File: config.mk
export PLATFORM = asap7
export DESIGN_NAME = pixel_word_packer_flat
export DESIGN_NICKNAME = d
export VERILOG_FILES = /design/src/rtl/pixel_word_packer_pkg.sv /design/src/rtl/pixel_word_packer_if.sv /design/src/rtl/pack_out_fifo.sv /design/src/rtl/pixel_word_packer.sv /design/src/flat_wrapper.sv
export SDC_FILE = /design/constraint.sdc
export NUM_CORES = 1
export LEC_CHECK = 0
export BUFFER_PORTS_ARGS = -buffer_cell BUFx2_ASAP7_75t_R
export CAP_MARGIN = 10
export CELL_PAD_IN_SITES_DETAIL_PLACEMENT = 0
export CELL_PAD_IN_SITES_GLOBAL_PLACEMENT = 1
export CORE_MARGIN = 1
export CORE_UTILIZATION = 33
export CORNER = BC
export DETAILED_ROUTE_END_ITERATION = 10
export HOLD_SLACK_MARGIN = 5.0
export PLACE_DENSITY_LB_ADDON = 0.1
export SYNTH_ARGS = -nofsm -noshare
export SYNTH_HDL_FRONTEND = slang
export SYNTH_HIERARCHICAL = 1
export SYNTH_MINIMUM_KEEP_SIZE = 0
export SYNTH_SLANG_ARGS = --single-unit
File: constraint.sdc
# times in ps, capacitances in fF
create_clock -name clock -period 500 [get_ports clock]
set_input_delay 50 -clock clock [delete_from_list [all_inputs] [get_ports clock]]
set_output_delay 50 -clock clock [all_outputs]
set_load 10 [all_outputs]
File: src/rtl/pixel_word_packer_pkg.sv
// Shared types and sizing helpers for the pixel word packer.
// Word tags travel alongside packed data through the output buffer.
package pixel_pack_pkg;

   typedef struct packed {
      logic last;
      logic user;
   } pack_tag_t;

   function automatic int pix_per_word(input int dsize, input int axi_dsize);
      return axi_dsize / dsize;
   endfunction

endpackage

File: src/rtl/pixel_word_packer_if.sv
// Output word stream of the pixel word packer (valid/ready with line/frame tags).
interface pixel_word_packer_if #(
   parameter int AXI_DSIZE = 256
);
   logic [AXI_DSIZE-1:0] odata;
   logic                 ovalid;
   logic                 oready;
   logic                 olast;
   logic                 ouser;

   modport master (output odata, ovalid, olast, ouser, input oready);
   modport slave  (input odata, ovalid, olast, ouser, output oready);
endinterface

File: src/rtl/pack_out_fifo.sv
// Two-entry synchronous FIFO; reset empties it, output reads zero while empty.
module pack_out_fifo #(
   parameter int WIDTH = 8
) (
   input  logic             clock,
   input  logic             rst,
   input  logic             push_i,
   input  logic             pop_i,
   input  logic [WIDTH-1:0] din_i,
   output logic [WIDTH-1:0] dout_o,
   output logic             full_o,
   output logic             empty_o
);
   logic [WIDTH-1:0] mem_q [2];
   logic             wr_ptr_q;
   logic             rd_ptr_q;
   logic [1:0]       count_q;
   logic             do_push;
   logic             do_pop;

   assign empty_o = (count_q == 2'd0);
   assign full_o  = (count_q == 2'd2);
   assign do_pop  = pop_i && !empty_o;
   assign do_push = push_i && (!full_o || do_pop);
   assign dout_o  = empty_o ? '0 : mem_q[rd_ptr_q];

   always_ff @(posedge clock) begin
      if (rst) begin
         wr_ptr_q <= 1'b0;
         rd_ptr_q <= 1'b0;
         count_q  <= 2'd0;
      end else begin
         if (do_push) wr_ptr_q <= !wr_ptr_q;
         if (do_pop)  rd_ptr_q <= !rd_ptr_q;
         count_q <= count_q + 2'(do_push) - 2'(do_pop);
      end
   end

   // NOTE: storage has no reset; count_q alone decides which entries are live.
   always_ff @(posedge clock) begin
      if (do_push) mem_q[wr_ptr_q] <= din_i;
   end

endmodule

File: src/rtl/pixel_word_packer.sv
// Packs DSIZE pixels into AXI_DSIZE words tagged with first-of-frame and last-of-line.
// Optional statistics ports are built when PIXEL_PACKER_STAT_EN is defined.
module pixel_word_packer
   import pixel_pack_pkg::*;
#(
   parameter int DSIZE     = 24,
   parameter int AXI_DSIZE = 256
) (
   input  logic                  clock,
   input  logic                  rst,
   input  logic [15:0]           hactive,
   input  logic                  vsync,
   input  logic                  de,
   input  logic [DSIZE-1:0]      idata,
   pixel_word_packer_if.master   out_if,
   output logic                  overflow,
   output logic                  err_short,
   output logic                  err_long
`ifdef PIXEL_PACKER_STAT_EN
   ,
   output logic [31:0]           frame_words,
   output logic [15:0]           line_count
`endif
);
   localparam int PPW    = pix_per_word(DSIZE, AXI_DSIZE);
   localparam int LANE_W = (PPW > 1) ? $clog2(PPW) : 1;
   localparam int FIFO_W = AXI_DSIZE + $bits(pack_tag_t);

   logic [LANE_W-1:0]    lane_q, lane_d;
   logic [15:0]          pix_q, pix_d;
   logic [15:0]          hact_q, hact_d;
   logic [AXI_DSIZE-1:0] acc_q, acc_d;
   logic                 sof_q, sof_d;
   logic                 de_q;
   logic                 overflow_q, overflow_d;
   logic                 err_short_q, err_short_d;
   logic                 err_long_q, err_long_d;

   logic                 push;
   logic [AXI_DSIZE-1:0] push_word;
   pack_tag_t            push_tag;
   logic [AXI_DSIZE-1:0] merged;
   logic                 line_end;
   logic                 pop;
   logic                 fifo_full;
   logic                 fifo_empty;
   logic [FIFO_W-1:0]    fifo_dout;
   pack_tag_t            out_tag;

   assign merged   = acc_q | (AXI_DSIZE'(idata) << (int'(lane_q) * DSIZE));
   assign line_end = (pix_q == hact_q - 16'd1);
   assign pop      = out_if.ovalid && out_if.oready;

   // NOTE: every always_comb output gets a default first so no path can infer a latch.
   always_comb begin
      lane_d      = lane_q;
      pix_d       = pix_q;
      hact_d      = hact_q;
      acc_d       = acc_q;
      sof_d       = sof_q;
      overflow_d  = overflow_q;
      err_short_d = err_short_q;
      err_long_d  = err_long_q;
      push        = 1'b0;
      push_word   = acc_q;
      push_tag    = '0;

      if (vsync) begin
         lane_d = '0;
         pix_d  = '0;
         acc_d  = '0;
         hact_d = hactive;
         sof_d  = 1'b1;
      end else if (de) begin
         if (pix_q < hact_q) begin
            // Line end leaves pix at hactive: the line stays closed until de falls.
            pix_d = pix_q + 16'd1;
            if (lane_q == LANE_W'(PPW - 1) || line_end) begin
               push          = 1'b1;
               push_word     = merged;
               push_tag.last = line_end;
               lane_d        = '0;
               acc_d         = '0;
            end else begin
               lane_d = lane_q + LANE_W'(1);
               acc_d  = merged;
            end
         end else begin
            err_long_d = 1'b1;
         end
      end else if (de_q) begin
         if (pix_q != 16'd0 && pix_q < hact_q) begin
            push          = 1'b1;
            push_word     = acc_q;
            push_tag.last = 1'b1;
            err_short_d   = 1'b1;
         end
         lane_d = '0;
         pix_d  = '0;
         acc_d  = '0;
      end

      if (push) begin
         push_tag.user = sof_q;
         sof_d         = 1'b0;
         if (fifo_full && !pop) overflow_d = 1'b1;
      end
   end

   // NOTE: sequential state uses non-blocking assignments so all registers update together.
   always_ff @(posedge clock) begin
      if (rst) begin
         lane_q      <= '0;
         pix_q       <= '0;
         hact_q      <= hactive;
         acc_q       <= '0;
         sof_q       <= 1'b1;
         de_q        <= 1'b0;
         overflow_q  <= 1'b0;
         err_short_q <= 1'b0;
         err_long_q  <= 1'b0;
      end else begin
         lane_q      <= lane_d;
         pix_q       <= pix_d;
         hact_q      <= hact_d;
         acc_q       <= acc_d;
         sof_q       <= sof_d;
         de_q        <= de;
         overflow_q  <= overflow_d;
         err_short_q <= err_short_d;
         err_long_q  <= err_long_d;
      end
   end

   pack_out_fifo #(.WIDTH(FIFO_W)) u_out_fifo (
      .clock   (clock),
      .rst     (rst),
      .push_i  (push),
      .pop_i   (pop),
      .din_i   ({push_word, push_tag}),
      .dout_o  (fifo_dout),
      .full_o  (fifo_full),
      .empty_o (fifo_empty)
   );

   assign {out_if.odata, out_tag} = fifo_dout;
   assign out_if.ovalid = !fifo_empty;
   assign out_if.olast  = out_tag.last;
   assign out_if.ouser  = out_tag.user;
   assign overflow      = overflow_q;
   assign err_short     = err_short_q;
   assign err_long      = err_long_q;

`ifdef PIXEL_PACKER_STAT_EN
   logic [31:0] frame_words_q;
   logic [15:0] line_count_q;

   always_ff @(posedge clock) begin
      if (rst || vsync) begin
         frame_words_q <= '0;
         line_count_q  <= '0;
      end else if (push) begin
         frame_words_q <= frame_words_q + 32'd1;
         if (push_tag.last) line_count_q <= line_count_q + 16'd1;
      end
   end

   assign frame_words = frame_words_q;
   assign line_count  = line_count_q;
`endif

endmodule

File: src/flat_wrapper.sv
// flat-port wrapper written by rule: the top's interface ports become plain ports
module pixel_word_packer_flat import pixel_pack_pkg::*;
#(
   parameter int DSIZE     = 24,
   parameter int AXI_DSIZE = 256
)
  (clock, rst, hactive, vsync, de, idata, overflow, err_short, err_long, out_if_odata, out_if_ovalid, out_if_olast, out_if_ouser, out_if_oready);
  pixel_word_packer_if #(.AXI_DSIZE(AXI_DSIZE)) out_if_i ();
  input  logic clock;
  input  logic rst;
  input  logic [15:0] hactive;
  input  logic vsync;
  input  logic de;
  input  logic [DSIZE-1:0] idata;
  output logic overflow;
  output logic err_short;
  output logic err_long;
  output wire logic [$bits(out_if_i.odata)-1:0] out_if_odata;
  output wire logic [$bits(out_if_i.ovalid)-1:0] out_if_ovalid;
  output wire logic [$bits(out_if_i.olast)-1:0] out_if_olast;
  output wire logic [$bits(out_if_i.ouser)-1:0] out_if_ouser;
  input wire logic [$bits(out_if_i.oready)-1:0] out_if_oready;
  assign out_if_odata = out_if_i.odata;
  assign out_if_ovalid = out_if_i.ovalid;
  assign out_if_olast = out_if_i.olast;
  assign out_if_ouser = out_if_i.ouser;
  assign out_if_i.oready = out_if_oready;
  pixel_word_packer #(.DSIZE(DSIZE), .AXI_DSIZE(AXI_DSIZE)) u_core (.clock(clock), .rst(rst), .hactive(hactive), .vsync(vsync), .de(de), .idata(idata), .out_if(out_if_i), .overflow(overflow), .err_short(err_short), .err_long(err_long));
endmodule
==> results of run 1 <==
-- timing repair --
item,in CTS,in global routing
endpoints found under the hold margin,62,0
setup endpoints to repair,0,34
setup buffers,0,2
hold buffers,97,0
gates resized for setup,0,1
-- cell families (layout without fill, tap and decap cells) --
logic type                 Yosys count  after routing  share of synthesized area [%]
DFF                                818            818                           42.6
AOI/OAI and AO/OA                 1505           1505                           29.4
and+or+nand+nor                   1107           1107                           17.6
buffers and inverters              858           1052                           9.74
xor gates and xnor gates            20             20                          0.575
adders and majority gates            4              4                         0.0937
-- registers in the layout, indices dropped and copies added, names as in the netlist, named ones only --
| signal | cells |
|---|---|
| u_core/acc_q | 256 |
| u_core/de_q | 1 |
| u_core/u_out_fifo/rd_ptr_q | 1 |
| u_core/u_out_fifo/wr_ptr_q | 1 |
| u_core/u_out_fifo/mem_q | 516 |
| u_core/sof_q | 1 |
| u_core/lane_q | 4 |
| u_core/hact_q | 16 |
| u_core/overflow | 1 |
| u_core/pix_q | 16 |
| u_core/err_long | 1 |
| u_core/u_out_fifo/count_q | 2 |
| u_core/err_short | 1 |
-- critical path: cells and delay by family, from the launching register on --
family | cells | cell delay (ps)
buffers and inverters | 3 | 59
XOR/XNOR | 1 | 28
flip-flops | 1 | 59
AO/OA/AOI/OAI | 4 | 109
AND/OR/NAND/NOR | 6 | 151
-- layer usage --
| layer | part of all wire [%] | wire length (um) | track usage (%) |
|---|---|---|---|
| M5 | 1.8 | 305 | 1.38 |
| M6 | 0 | 0 | 0 |
| M2 | 43 | 7170 | 24.8 |
| M4 | 5.7 | 951 | 2.13 |
| M3 | 50 | 8310 | 21.7 |
| M7 | 0 | 0 | 0 |
-- final timing paths --
path | end | slack, ps | cells past startpoint
setup reg to reg | u_core/u_out_fifo/mem_q[0][229]$_DFFE_PP_ | 7 | 14
hold reg to reg | u_core/acc_q[205]$_SDFFE_PP0P_ | 36 | 1
setup / recovery | u_core/u_out_fifo/mem_q[0][229]$_DFFE_PP_ | 7 | 14
hold / removal | u_core/hact_q[7]$_DFFE_PP_ | 12 | 5
-- synth_stat cells (3+ instances only) --
| library cell | n | area [um2] |
|---|---|---|
| AOI21x1_ASAP7_75t_R | 71 | 8.28 |
| XNOR2x2_ASAP7_75t_R | 14 | 2.25 |
| XOR2x2_ASAP7_75t_R | 5 | 0.802 |
| AO32x1_ASAP7_75t_R | 144 | 16.8 |
| AND5x2_ASAP7_75t_R | 3 | 0.875 |
| DFFHQNx1_ASAP7_75t_R | 818 | 239 |
| AND3x1_ASAP7_75t_R | 37 | 3.24 |
| BUFx12f_ASAP7_75t_R | 10 | 2.62 |
| AND4x1_ASAP7_75t_R | 19 | 1.94 |
| OR2x2_ASAP7_75t_R | 29 | 2.54 |
| OR3x1_ASAP7_75t_R | 340 | 29.7 |
| AOI211x1_ASAP7_75t_R | 6 | 1.05 |
| AO22x1_ASAP7_75t_R | 45 | 5.90 |
| BUFx3_ASAP7_75t_R | 55 | 4.81 |
| OA21x2_ASAP7_75t_R | 281 | 28.7 |
| OR5x1_ASAP7_75t_R | 6 | 0.700 |
| BUFx4f_ASAP7_75t_R | 15 | 1.75 |
| BUFx2_ASAP7_75t_R | 288 | 21.0 |
| MAJx2_ASAP7_75t_R | 4 | 0.525 |
| NOR2x1_ASAP7_75t_R | 282 | 24.7 |
| OAI22x1_ASAP7_75t_R | 69 | 10.1 |
| BUFx6f_ASAP7_75t_R | 29 | 4.23 |
| OR4x1_ASAP7_75t_R | 14 | 1.43 |
| OAI21x1_ASAP7_75t_R | 226 | 26.4 |
| NAND2x1_ASAP7_75t_R | 303 | 26.5 |
| AOI22x1_ASAP7_75t_R | 20 | 2.92 |
| AO21x1_ASAP7_75t_R | 360 | 31.5 |
| AND2x2_ASAP7_75t_R | 63 | 5.51 |
| INVx1_ASAP7_75t_R | 461 | 20.2 |
| AND5x1_ASAP7_75t_R | 4 | 0.467 |
| OA211x2_ASAP7_75t_R | 269 | 31.4 |
| AO21x2_ASAP7_75t_R | 10 | 1.02 |
-- where the power goes --
group | leakage [nW] | internal [mW] | switching [mW]
clock | 20.2 | 1.12 | 0.939
combinational | 239 | 0.435 | 0.359
sequential | 128 | 2.85 | 0.192
total | 387 | 4.41 | 1.49
-- area by class of cell --
type / count / share of cell area [%]
multi-input cells: 2636 / 44.6
flip-flops and latches: 818 / 39.8
repair buffers: 505 / 6.91
inverters: 461 / 3.36
clock buffers: 77 / 3.32
well taps: 381 / 1.85
clock inverters: 9 / 0.204
-- per-stage QoR --
step | utilization [%] | setup slack, ps | std cells
5_1_grt | 35.5 | 14.0 | 4887
6_report | 35.5 | 6.86 | 4887
4_1_cts | 35.5 | 40.0 | 4884
3_5_place_dp | 33.8 | 41.1 | 4701
2_1_floorplan | - | 109 | 4312
3_3_place_gp | 33.8 | 43.1 | 4701
==> report_table.html, run 1 <==
<table>
<tr><th>Metric</th><th>Value</th></tr>
<tr><th colspan="2">Status</th></tr>
<tr><td>Run status</td><td>finished with violations</td></tr>
<tr><td>Failing checks</td><td>slew limit</td></tr>
<tr><th colspan="2">Timing</th></tr>
<tr><td>Worst hold slack</td><td>about 12 ps</td></tr>
<tr><td>RSZ-0062 raised after global routing</td><td>no</td></tr>
<tr><td>Final TNS setup</td><td>0 ps</td></tr>
<tr><td>Endpoints failing hold</td><td>0</td></tr>
<tr><td>Maximum clock frequency</td><td>2030 MHz</td></tr>
<tr><td>Period utilisation layout</td><td>a little over nine tenths</td></tr>
<tr><td>Post-layout min period</td><td>a little under 500 ps</td></tr>
<tr><td>Number of max-slew violations in the final report</td><td>~90</td></tr>
<tr><td>Actual slew at the worst max-slew pin</td><td>a little under 500 ps</td></tr>
<tr><td>Worst Skew</td><td>10.9 ps</td></tr>
<tr><td>Slew HR</td><td>-50.7%</td></tr>
<tr><td>Setup Viol. Count Final</td><td>0</td></tr>
<tr><th colspan="2">Place</th></tr>
<tr><td>GPL Wtd Cong</td><td>0.583</td></tr>
<tr><td>Dpl hpwl</td><td>11.6 mm</td></tr>
<tr><td>Number of buffer cells added on primary ports</td><td>slightly above 300</td></tr>
<tr><td>Dpl cell area</td><td>571 um2</td></tr>
<tr><th colspan="2">Finish</th></tr>
<tr><td>Non-Filler Cell Area, Final</td><td>600 um2</td></tr>
<tr><td>Most frequent cells in the layout</td><td>DFFHQNx1_ASAP7_75t_R, INVx1_ASAP7_75t_R, BUFx2_ASAP7_75t_R, AO21x1_ASAP7_75t_R, OR3x1_ASAP7_75t_R</td></tr>
<tr><td>Fraction of final layout cells sized beyond drive strength 1</td><td>28.5%</td></tr>
<tr><td>Most common cell after layout, fill and taps aside</td><td>DFFHQNx1_ASAP7_75t_R</td></tr>
<tr><td>Filler Cells Inserted</td><td>8,401</td></tr>
<tr><td>Multi-input gate area in the final layout</td><td>roughly 270 um2</td></tr>
<tr><td>Area occupied by registers</td><td>239 um2</td></tr>
<tr><td>ANT cells</td><td>0</td></tr>
<tr><td>Fin nets</td><td>4,514</td></tr>
<tr><td>Area growth, synth to finish</td><td>7.06%</td></tr>
<tr><th colspan="2">Setup path</th></tr>
<tr><td>Startpoint type of the worst setup path</td><td>flip-flop</td></tr>
<tr><td>Crit Path Category</td><td>reg2reg</td></tr>
<tr><td>Data arrival at the endpoint of the critical path</td><td>approximately 560 ps</td></tr>
<tr><td>Crit path cell chain</td><td>XNOR2x2 -&gt; AND2x2 -&gt; AND5x1 -&gt; AND4x1 -&gt; OA21x2 -&gt; OR3x1 -&gt; OA21x2 -&gt; INVx1 -&gt; AND2x2 -&gt; OA31x2 -&gt; BUFx6f -&gt; BUFx24 -&gt; NOR2x1 -&gt; AO21x1</td></tr>
<tr><td>Reg-to-reg startpoint</td><td>u_core/pix_q[14]$_SDFFE_PP0P_</td></tr>
<tr><td>Largest stage delay on the critical path</td><td>59 ps</td></tr>
<tr><td>Highest-delay cell along the critical path</td><td>DFFHQNx1_ASAP7_75t_R</td></tr>
<tr><td>Launching element of the worst setup path</td><td>u_core/pix_q[14]$_SDFFE_PP0P_</td></tr>
<tr><td>Crit path capture type</td><td>flip-flop</td></tr>
<tr><td>Crit path max fanout</td><td>63</td></tr>
<tr><td>Crit path required time</td><td>about 570 ps</td></tr>
<tr><th colspan="2">Logic synthesis</th></tr>
<tr><td>Total standard cell area after synthesis</td><td>about 560 um2</td></tr>
<tr><td>Synthesized net count</td><td>4,357</td></tr>
<tr><td>Sequential fraction of the synthesis area</td><td>a little over two fifths</td></tr>
<tr><td>Gate Count Post-Synth</td><td>around 4,300</td></tr>
<tr><td>Average footprint of a synthesized cell</td><td>~0.13 um2</td></tr>
<tr><td>Main synth FF type</td><td>DFFHQNx1_ASAP7_75t_R</td></tr>
<tr><td>Synth Register Bits</td><td>818</td></tr>
<tr><td>Ys async rst share</td><td>0%</td></tr>
<tr><td>Library cells used by synthesis</td><td>42</td></tr>
<tr><td>Number of synthesis warnings</td><td>34</td></tr>
<tr><th colspan="2">Global routing</th></tr>
<tr><td>Pin count of the biggest net entering global routing</td><td>about 140</td></tr>
<tr><td>Wire length of the first global-routing pass</td><td>23.3 mm</td></tr>
<tr><td>All-layer global routing usage</td><td>10.3%</td></tr>
<tr><td>Global route overflow</td><td>0</td></tr>
<tr><td>Number of global-route vias before repair</td><td>roughly 34,000</td></tr>
<tr><th colspan="2">Pwr</th></tr>
<tr><td>VDD IR max</td><td>3.47 mV</td></tr>
<tr><td>Total Power</td><td>5.90 mW</td></tr>
<tr><td>PwrDens</td><td>roughly 9800 nW/um2</td></tr>
<tr><td>Leakage power summed over all cells</td><td>387 nW</td></tr>
<tr><th colspan="2">Detailed routing</th></tr>
<tr><td>Routed Wire Length</td><td>approximately 17 mm</td></tr>
<tr><td>DRT antenna net count</td><td>0</td></tr>
<tr><td>Starting DRC count in detailed routing</td><td>898</td></tr>
<tr><td>Total DRC errors in the routed layout</td><td>0</td></tr>
<tr><td>Number of vias after detailed routing</td><td>39,800</td></tr>
<tr><td>Average detailed-routed wire length per instance</td><td>~3.4 um</td></tr>
<tr><td>Vias per cell</td><td>between 8 and 9</td></tr>
<tr><td>Detailed-router iteration count before antenna repair</td><td>4</td></tr>
<tr><th colspan="2">Run</th></tr>
<tr><td>Count of maximum capacitance violations</td><td>0</td></tr>
<tr><th colspan="2">Floorplan</th></tr>
<tr><td>Ports placed on the boundary</td><td>307</td></tr>
<tr><td>Starting utilization of the core area</td><td>33.2%</td></tr>
<tr><td>Core region area</td><td>1690 um2</td></tr>
<tr><td>Die area</td><td>1870 um2</td></tr>
<tr><td>Y dimension of the die</td><td>~43 um</td></tr>
<tr><td>Core Rows</td><td>152</td></tr>
<tr><td>Die width</td><td>43.2 um</td></tr>
<tr><th colspan="2">Clocking</th></tr>
<tr><td>Worst-Skew Late Latency</td><td>84 ps</td></tr>
<tr><td>Clock slew at the register clock pins of the worst setup and hold paths</td><td>a little over 20 ps</td></tr>
<tr><td>Clock root buffer</td><td>BUFx8_ASAP7_75t_R</td></tr>
<tr><td>TritonCTS clock tree</td><td>done</td></tr>
<tr><td>TritonCTS Buffers</td><td>47</td></tr>
<tr><td>Number of sinks on the clock net</td><td>818</td></tr>
<tr><td>Htree depth</td><td>2</td></tr>
<tr><td>Maximum buffer depth of the clock tree</td><td>3</td></tr>
<tr><th colspan="2">Min path</th></tr>
<tr><td>Path type of the worst min-delay path</td><td>in2reg</td></tr>
<tr><td>Worst Min Path Start</td><td>hactive[7]</td></tr>
</table>
(Power assumes the default switching activity.)
==> run 2, diff against run 1 <==
--- a/config.mk
+++ b/config.mk
@@ -15,6 +15,7 @@
 export DETAILED_ROUTE_END_ITERATION = 10
 export HOLD_SLACK_MARGIN = 5.0
 export PLACE_DENSITY_LB_ADDON = 0.1
+export REMOVE_ABC_BUFFERS = 1
 export SYNTH_ARGS = -nofsm -noshare
 export SYNTH_HDL_FRONTEND = slang
 export SYNTH_HIERARCHICAL = 1
==> report_table.html, run 2 (synthesis results as in run 1) <==
<table>
<tr><th>Metric</th><th>Value</th></tr>
<tr><th colspan="2">Timing</th></tr>
<tr><td>RSZ-0062 raised after global routing</td><td>no</td></tr>
<tr><td>Period utilisation layout</td><td>96.4% (-2.2 points)</td></tr>
<tr><td>Number of max-slew violations in the final report</td><td>0 (-100%)</td></tr>
<tr><td>Post-layout min period</td><td>482 ps (-10.9 ps)</td></tr>
<tr><td>Slew HR</td><td>9.45% (+60 points)</td></tr>
<tr><td>Final TNS setup</td><td>0 ps (unchanged)</td></tr>
<tr><td>Worst Skew</td><td>8.54 ps (-2.40 ps)</td></tr>
<tr><td>Setup Viol. Count Final</td><td>0 (unchanged)</td></tr>
<tr><td>Actual slew at the worst max-slew pin</td><td>290 ps (-192 ps)</td></tr>
<tr><td>Maximum clock frequency</td><td>2070 MHz (+2.3%)</td></tr>
<tr><td>Endpoints failing hold</td><td>0 (unchanged)</td></tr>
<tr><th colspan="2">Clocking</th></tr>
<tr><td>Number of sinks on the clock net</td><td>818 (unchanged)</td></tr>
<tr><td>Clock root buffer</td><td>BUFx8_ASAP7_75t_R</td></tr>
<tr><td>Worst-Skew Late Latency</td><td>80 ps (-4 ps)</td></tr>
<tr><td>TritonCTS clock tree</td><td>done</td></tr>
<tr><td>Htree depth</td><td>2 (unchanged)</td></tr>
<tr><td>Clock slew at the register clock pins of the worst setup and hold paths</td><td>14 ps (-7 ps)</td></tr>
<tr><td>TritonCTS Buffers</td><td>47 (unchanged)</td></tr>
<tr><td>Maximum buffer depth of the clock tree</td><td>3 (unchanged)</td></tr>
<tr><th colspan="2">Pwr</th></tr>
<tr><td>Leakage power summed over all cells</td><td>388 nW (+0.37%)</td></tr>
<tr><td>PwrDens</td><td>9670 nW/um2 (-1.7%)</td></tr>
<tr><td>VDD IR max</td><td>3.35 mV (-3.6%)</td></tr>
<tr><th colspan="2">Place</th></tr>
<tr><td>Dpl hpwl</td><td>10.7 mm (-8.4%)</td></tr>
<tr><td>Dpl cell area</td><td>574 um2 (+0.47%)</td></tr>
<tr><td>Dpl cells</td><td>4,727 (+0.55%)</td></tr>
<tr><td>GPL Wtd Cong</td><td>0.546 (-6.3%)</td></tr>
<tr><td>Number of buffer cells added on primary ports</td><td>306 (unchanged)</td></tr>
<tr><th colspan="2">Detailed routing</th></tr>
<tr><td>Total DRC errors in the routed layout</td><td>0 (unchanged)</td></tr>
<tr><td>Detailed-router iteration count before antenna repair</td><td>5 (+1)</td></tr>
<tr><td>DRT antenna net count</td><td>0 (unchanged)</td></tr>
<tr><td>Routed Wire Length</td><td>15.9 mm (-5.1%)</td></tr>
<tr><td>Vias per cell</td><td>8.03 (-1.3%)</td></tr>
<tr><td>Number of vias after detailed routing</td><td>39,400 (-0.89%)</td></tr>
<tr><td>Average detailed-routed wire length per instance</td><td>3.24 um (-5.5%)</td></tr>
<tr><td>Starting DRC count in detailed routing</td><td>872 (-2.9%)</td></tr>
<tr><th colspan="2">Floorplan</th></tr>
<tr><td>Starting utilization of the core area</td><td>33.2% (unchanged)</td></tr>
<tr><td>Y dimension of the die</td><td>43.2 um (unchanged)</td></tr>
<tr><td>Die width</td><td>43.2 um (unchanged)</td></tr>
<tr><td>Ports placed on the boundary</td><td>307 (unchanged)</td></tr>
<tr><td>Core Rows</td><td>152 (unchanged)</td></tr>
<tr><td>Die area</td><td>1870 um2 (unchanged)</td></tr>
<tr><td>Core region area</td><td>1690 um2 (unchanged)</td></tr>
<tr><th colspan="2">Finish</th></tr>
<tr><td>Non-filler instance count after layout</td><td>4,906 (+0.39%)</td></tr>
<tr><td>Area growth, synth to finish</td><td>7.22%</td></tr>
<tr><td>Final core occ</td><td>35.6% (+0.053 points)</td></tr>
<tr><td>Fin nets</td><td>4,538 (+0.53%)</td></tr>
<tr><td>Non-Filler Cell Area, Final</td><td>601 um2 (+0.15%)</td></tr>
<tr><td>Register bank with the most flops</td><td>u_core/u_out_fifo/mem_q</td></tr>
<tr><td>Fraction of final layout cells sized beyond drive strength 1</td><td>28.9% (+0.32 points)</td></tr>
<tr><td>Top flop regs</td><td>u_core/u_out_fifo/mem_q: 516 flops, u_core/acc_q: 256 flops</td></tr>
<tr><td>Most frequent cells in the layout</td><td>DFFHQNx1_ASAP7_75t_R, INVx1_ASAP7_75t_R, BUFx2_ASAP7_75t_R, AO21x1_ASAP7_75t_R, OR3x1_ASAP7_75t_R</td></tr>
<tr><td>ANT cells</td><td>0 (unchanged)</td></tr>
<tr><td>Largest register FFs</td><td>516 (unchanged)</td></tr>
<tr><td>Filler Cells Inserted</td><td>8,355 (-0.55%)</td></tr>
<tr><td>Most common cell after layout, fill and taps aside</td><td>DFFHQNx1_ASAP7_75t_R</td></tr>
<tr><th colspan="2">Global routing</th></tr>
<tr><td>Number of global-route vias before repair</td><td>34,900 (+1.2%)</td></tr>
<tr><td>Wire length of the first global-routing pass</td><td>22.6 mm (-3.1%)</td></tr>
<tr><td>Global route overflow</td><td>0 (unchanged)</td></tr>
<tr><td>All-layer global routing usage</td><td>9.84% (-0.50 points)</td></tr>
<tr><td>Pin count of the biggest net entering global routing</td><td>132 (-2.2%)</td></tr>
<tr><th colspan="2">Setup path</th></tr>
<tr><td>Data arrival at the endpoint of the critical path</td><td>555 ps (-6 ps)</td></tr>
<tr><td>Crit path max fanout</td><td>45 (-29%)</td></tr>
<tr><td>Register-to-register setup slack</td><td>18 ps (+11 ps)</td></tr>
<tr><td>Crit path capture type</td><td>flip-flop</td></tr>
<tr><td>Count of cells along the worst register-to-register path</td><td>13 (-1)</td></tr>
<tr><td>Startpoint type of the worst setup path</td><td>flip-flop</td></tr>
<tr><td>Crit path required time</td><td>573 ps (+4 ps)</td></tr>
<tr><td>Crit Path Category</td><td>reg2reg</td></tr>
<tr><th colspan="2">Run</th></tr>
<tr><td>Count of maximum capacitance violations</td><td>0 (unchanged)</td></tr>
<tr><th colspan="2">Min path</th></tr>
<tr><td>Path type of the worst min-delay path</td><td>in2reg</td></tr>
<tr><td>Hold depth</td><td>3 (-2)</td></tr>
<tr><th colspan="2">Status</th></tr>
<tr><td>Run status</td><td>complete, no violations</td></tr>
</table>
==> run 2: cell types whose count changed in the layout (fill, tap and decap cells not counted), sizes merged <==
cell	change
BUF	+23
CKINVDC	-1
INV	-3
==> run 2: worst max-delay path: stages (launching register included) <==
cell,delay (ps)
DFFHQNx1_ASAP7_75t_R,58
XNOR2x2_ASAP7_75t_R,28
AND2x2_ASAP7_75t_R,17
AND5x1_ASAP7_75t_R,33
AND4x1_ASAP7_75t_R,29
OA21x2_ASAP7_75t_R,37
OR3x1_ASAP7_75t_R,31
OA21x2_ASAP7_75t_R,26
INVx1_ASAP7_75t_R,16
INVx1_ASAP7_75t_R,18
AO31x2_ASAP7_75t_R,34
NOR2x2_ASAP7_75t_R,36
BUFx6f_ASAP7_75t_R,34
OA21x2_ASAP7_75t_R,36
==> run 2: path summary, 6_finish.rpt <==
check                                              endpoint                            from
setup reg to reg  u_core/u_out_fifo/mem_q[1][248]$_DFFE_PP_   u_core/pix_q[14]$_SDFFE_PP0P_
setup / recovery  u_core/u_out_fifo/mem_q[1][248]$_DFFE_PP_   u_core/pix_q[14]$_SDFFE_PP0P_
hold / removal                 u_core/acc_q[7]$_SDFFE_PP0P_                        idata[7]
hold reg to reg              u_core/acc_q[204]$_SDFFE_PP0P_  u_core/acc_q[204]$_SDFFE_PP0P_
==> run 2: final cells by class <==
| class | count | area, um2 | area share [%] |
|---|---|---|---|
| Tap cell | 381 | 11.1 | 1.85 |
| Multi-Input combinational cell | 2636 | 267 | 44.5 |
| Timing Repair Buffer | 529 | 43.9 | 7.31 |
| Clock inverter | 5 | 0.714 | 0.119 |
| Inverter | 461 | 20.2 | 3.36 |
| Clock buffer | 76 | 18.9 | 3.14 |
| Sequential cell | 818 | 239 | 39.7 |
==> run 2: where the power goes <==
part	switching (mW)	total, mW	internal, mW	leakage [nW]
combinational	0.354	0.792	0.438	242
sequential	0.191	3.04	2.85	128
clock	0.919	1.97	1.05	18.8
total	1.46	5.81	4.34	388
==> run 2: metal layers <==
metal	up-vias	track usage, %	routed length, um
M7	-	0	0
M6	0	0	0
M5	0	1.10	247
M4	234	1.85	790
M3	1373	19.5	7490
M2	22600	25.4	7360
M1	15200	-	-
==> run 2: what timing repair did <==
item / in CTS / in global routing
endpoints found under the hold margin: 86 / 0
hold buffers: 97 / 0
setup buffers: 0 / 0
resized for setup: 0 / 0
==> run 2: metrics by stage <==
step           setup slack (ps)  total power [mW]  hold WS (ps)
2_1_floorplan              -877              3.81          34.1
3_3_place_gp               40.6              3.89          35.1
3_5_place_dp               36.3              3.89          35.3
4_1_cts                    27.4              5.84          6.44
5_1_grt                    6.21              5.96          9.24
6_report                   17.8              5.81          14.8
==> run 3, diff against run 2 <==
--- a/config.mk
+++ b/config.mk
@@ -10,7 +10,7 @@
 export CELL_PAD_IN_SITES_DETAIL_PLACEMENT = 0
 export CELL_PAD_IN_SITES_GLOBAL_PLACEMENT = 1
 export CORE_MARGIN = 1
-export CORE_UTILIZATION = 33
+export CORE_UTILIZATION = 49
 export CORNER = BC
 export DETAILED_ROUTE_END_ITERATION = 10
 export HOLD_SLACK_MARGIN = 5.0
==> report_table.html, run 3 (synthesis results as in run 1) <==
<table>
<tr><th>Metric</th><th>Value</th></tr>
<tr><th colspan="2">Status</th></tr>
<tr><td>Run status</td><td>finished with violations</td></tr>
<tr><td>Failing checks</td><td>slew limit, setup timing</td></tr>
<tr><th colspan="2">Finish</th></tr>
<tr><td>Top flop regs</td><td>u_core/u_out_fifo/mem_q: 516 flops, u_core/acc_q: 256 flops</td></tr>
<tr><td>ANT cells</td><td>0 (unchanged)</td></tr>
<tr><td>Fraction of final layout cells sized beyond drive strength 1</td><td>28.1% (-0.75 points)</td></tr>
<tr><td>Non-Filler Cell Area, Final</td><td>593 um2 (-1.3%)</td></tr>
<tr><td>Fin nets</td><td>4,490 (-1.1%)</td></tr>
<tr><td>Most frequent cells in the layout</td><td>DFFHQNx1_ASAP7_75t_R, INVx1_ASAP7_75t_R, BUFx2_ASAP7_75t_R, AO21x1_ASAP7_75t_R, OR3x1_ASAP7_75t_R</td></tr>
<tr><td>Largest register FFs</td><td>516 (unchanged)</td></tr>
<tr><td>Filler Cells Inserted</td><td>6,285 (-25%)</td></tr>
<tr><td>Area growth, synth to finish</td><td>5.87%</td></tr>
<tr><td>Register bank with the most flops</td><td>u_core/u_out_fifo/mem_q</td></tr>
<tr><td>Most common cell after layout, fill and taps aside</td><td>DFFHQNx1_ASAP7_75t_R</td></tr>
<tr><th colspan="2">Floorplan</th></tr>
<tr><td>Core Rows</td><td>124 (-18%)</td></tr>
<tr><td>Y dimension of the die</td><td>35.8 um (-17%)</td></tr>
<tr><td>Die area</td><td>1280 um2 (-31%)</td></tr>
<tr><td>Die width</td><td>35.8 um (-17%)</td></tr>
<tr><td>Core region area</td><td>1130 um2 (-33%)</td></tr>
<tr><td>Starting utilization of the core area</td><td>49.6% (+16 points)</td></tr>
<tr><td>Ports placed on the boundary</td><td>307 (unchanged)</td></tr>
<tr><th colspan="2">Pwr</th></tr>
<tr><td>Sequential power share</td><td>52.9% (+0.5 points)</td></tr>
<tr><td>Power share of the combinational group</td><td>13.5% (about the same)</td></tr>
<tr><td>Leakage power summed over all cells</td><td>382 nW (-1.6%)</td></tr>
<tr><td>Power dissipated by switching net loads</td><td>1.43 mW (-2.2%)</td></tr>
<tr><td>Internal cell power</td><td>4.32 mW (-0.46%)</td></tr>
<tr><td>Part of the total power dissipated in the clock network</td><td>33.6% (-0.4 points)</td></tr>
<tr><td>VDD IR max</td><td>3.58 mV (+6.9%)</td></tr>
<tr><td>Switching part of the total power</td><td>24.9% (-0.34 points)</td></tr>
<tr><td>PwrDens</td><td>9700 nW/um2 (+0.35%)</td></tr>
<tr><th colspan="2">Detailed routing</th></tr>
<tr><td>M4 WL post-DR</td><td>983 um (+24%)</td></tr>
<tr><td>Detailed-router iteration count before antenna repair</td><td>4 (-1)</td></tr>
<tr><td>M2 wire length</td><td>5.91 mm (-20%)</td></tr>
<tr><td>DRT antenna net count</td><td>0 (unchanged)</td></tr>
<tr><td>Average detailed-routed wire length per instance</td><td>2.88 um (-11%)</td></tr>
<tr><td>Starting DRC count in detailed routing</td><td>1,060 (+22%)</td></tr>
<tr><td>Routed Wire Length</td><td>13.8 mm (-13%)</td></tr>
<tr><td>M3 Routed Length</td><td>6.58 mm (-12%)</td></tr>
<tr><td>Vias per cell</td><td>8.26 (+2.9%)</td></tr>
<tr><td>Number of vias after detailed routing</td><td>39,600 (+0.42%)</td></tr>
<tr><td>Total DRC errors in the routed layout</td><td>0 (unchanged)</td></tr>
<tr><th colspan="2">Run</th></tr>
<tr><td>Count of maximum capacitance violations</td><td>0 (unchanged)</td></tr>
<tr><th colspan="2">Timing</th></tr>
<tr><td>Maximum clock frequency</td><td>1980 MHz (-4.4%)</td></tr>
<tr><td>RSZ-0062 raised after global routing</td><td>no</td></tr>
<tr><td>Final worst setup slack</td><td>-4.42 ps (-22.2 ps)</td></tr>
<tr><td>Period utilisation layout</td><td>101% (+4.4 points)</td></tr>
<tr><td>Actual slew at the worst max-slew pin</td><td>779 ps (+489 ps)</td></tr>
<tr><td>Slew HR</td><td>-143% (-150 points)</td></tr>
<tr><td>Setup Viol. Count Final</td><td>18 (+18)</td></tr>
<tr><td>Endpoints failing hold</td><td>0 (unchanged)</td></tr>
<tr><td>Post-layout min period</td><td>504 ps (+22.2 ps)</td></tr>
<tr><td>Number of max-slew violations in the final report</td><td>131 (+131)</td></tr>
<tr><td>Worst hold slack</td><td>11.7 ps (-3.15 ps)</td></tr>
<tr><td>Worst Skew</td><td>8.80 ps (+0.263 ps)</td></tr>
<tr><th colspan="2">Clocking</th></tr>
<tr><td>Number of sinks on the clock net</td><td>818 (unchanged)</td></tr>
<tr><td>Clock slew at the register clock pins of the worst setup and hold paths</td><td>15 ps (+2 ps)</td></tr>
<tr><td>TritonCTS Buffers</td><td>43 (-8.5%)</td></tr>
<tr><td>Clock root buffer</td><td>BUFx8_ASAP7_75t_R</td></tr>
<tr><td>Htree depth</td><td>2 (unchanged)</td></tr>
<tr><td>Number of resized instances in the post-cts repair step</td><td>0 (unchanged)</td></tr>
<tr><td>Post-CTS Setup Inserts</td><td>0 (unchanged)</td></tr>
<tr><td>Worst-Skew Late Latency</td><td>79 ps (about the same)</td></tr>
<tr><td>TritonCTS clock tree</td><td>done</td></tr>
<tr><td>Hold buffers post-CTS</td><td>81 (-16%)</td></tr>
<tr><td>Maximum buffer depth of the clock tree</td><td>3 (unchanged)</td></tr>
<tr><th colspan="2">Place</th></tr>
<tr><td>GPL Wtd Cong</td><td>0.569 (+4.3%)</td></tr>
<tr><td>Dpl hpwl</td><td>9.06 mm (-15%)</td></tr>
<tr><td>Number of buffer cells added on primary ports</td><td>306 (unchanged)</td></tr>
<tr><td>Dpl cell area</td><td>568 um2 (-0.97%)</td></tr>
<tr><th colspan="2">Setup path</th></tr>
<tr><td>Data arrival at the endpoint of the critical path</td><td>576 ps (+21 ps)</td></tr>
<tr><td>Largest stage delay on the critical path</td><td>105 ps (+47 ps)</td></tr>
<tr><td>Crit path cell chain</td><td>BUFx6f -&gt; OR3x1 -&gt; OA21x2</td></tr>
<tr><td>Crit Path Category</td><td>reg2reg</td></tr>
<tr><td>Crit path capture type</td><td>flip-flop</td></tr>
<tr><td>Startpoint type of the worst setup path</td><td>flip-flop</td></tr>
<tr><td>Crit path max fanout</td><td>145 (+220%)</td></tr>
<tr><td>Highest-delay cell along the critical path</td><td>OR3x1_ASAP7_75t_R</td></tr>
<tr><td>Crit path required time</td><td>571 ps (about the same)</td></tr>
<tr><td>Register-to-register setup slack</td><td>-4 ps (-22 ps)</td></tr>
<tr><th colspan="2">Global routing</th></tr>
<tr><td>Number of global-route vias before repair</td><td>34,500 (-1.2%)</td></tr>
<tr><td>Pin count of the biggest net entering global routing</td><td>146 (+11%)</td></tr>
<tr><td>All-layer global routing usage</td><td>12.5% (+2.7 points)</td></tr>
<tr><td>Wire length of the first global-routing pass</td><td>20.2 mm (-10%)</td></tr>
<tr><td>Global route overflow</td><td>0 (unchanged)</td></tr>
<tr><th colspan="2">Min path</th></tr>
<tr><td>Path type of the worst min-delay path</td><td>in2reg</td></tr>
</table>
-- run 3: worst paths after layout --
kind / startpoint / to / cells past startpoint
worst max-delay path: u_core/u_out_fifo/wr_ptr_q$_SDFFE_PP0P_ / u_core/u_out_fifo/mem_q[1][184]$_DFFE_PP_ / 3
worst min-delay path: idata[17] / u_core/acc_q[137]$_SDFFE_PP0P_ / 3
worst max register to register: u_core/u_out_fifo/wr_ptr_q$_SDFFE_PP0P_ / u_core/u_out_fifo/mem_q[1][184]$_DFFE_PP_ / 3
worst min register to register: u_core/acc_q[204]$_SDFFE_PP0P_ / u_core/acc_q[204]$_SDFFE_PP0P_ / 1
-- run 3: critical path, delay by kind of cell, from the launching register on --
kind / cells / cell delay, ps
AO/OA/AOI/OAI: 1 / 16
AND/OR/NAND/NOR: 1 / 105
flip-flops: 1 / 85
buffers and inverters: 1 / 39
-- run 3: layer usage --
metal	GRT usage [%]	vias to the layer above
M3	25.0	1987
M2	31.6	22200
M1	-	15100
M7	0	-
M4	2.15	281
M5	2.06	2
M6	0	0
-- run 3: power by group through the flow --
| stage | Clock, mW | Combinational (mW) | Sequential [mW] |
|---|---|---|---|
| floorplan | 0 | 0.701 | 3.11 |
| global placement | 0 | 0.751 | 3.12 |
| detailed placement | 0 | 0.756 | 3.12 |
| CTS | 1.94 | 0.776 | 3.05 |
| global route | 2.01 | 0.817 | 3.05 |
| finish | 1.93 | 0.780 | 3.04 |
-- run 3: area by class of cell --
class / count / area [um2] / share of cell area [%]
Sequential cell: 818 / 239 / 40.2
Clock inverter: 6 / 0.554 / 0.0934
Inverter: 461 / 20.2 / 3.40
Multi-Input combinational cell: 2636 / 267 / 45.1
Timing Repair Buffer: 485 / 38.9 / 6.55
Clock buffer: 72 / 18.5 / 3.12
Tap cell: 311 / 9.07 / 1.53
-- run 3: stage by stage --
stage / utilization, % / TNS [ps] / power, mW / setup WS (ps) / cells
2_1_floorplan: - / -644089 / 3.81 / -877 / 3915
3_3_place_gp: 50.3 / 0 / 3.87 / 51.2 / 4630
3_5_place_dp: 50.3 / 0 / 3.88 / 45.6 / 4630
4_1_cts: 52.5 / 0 / 5.77 / 44.0 / 4789
5_1_grt: 52.5 / 0 / 5.88 / 8.65 / 4789
6_report: 52.5 / -35.3 / 5.75 / -4.42 / 4789
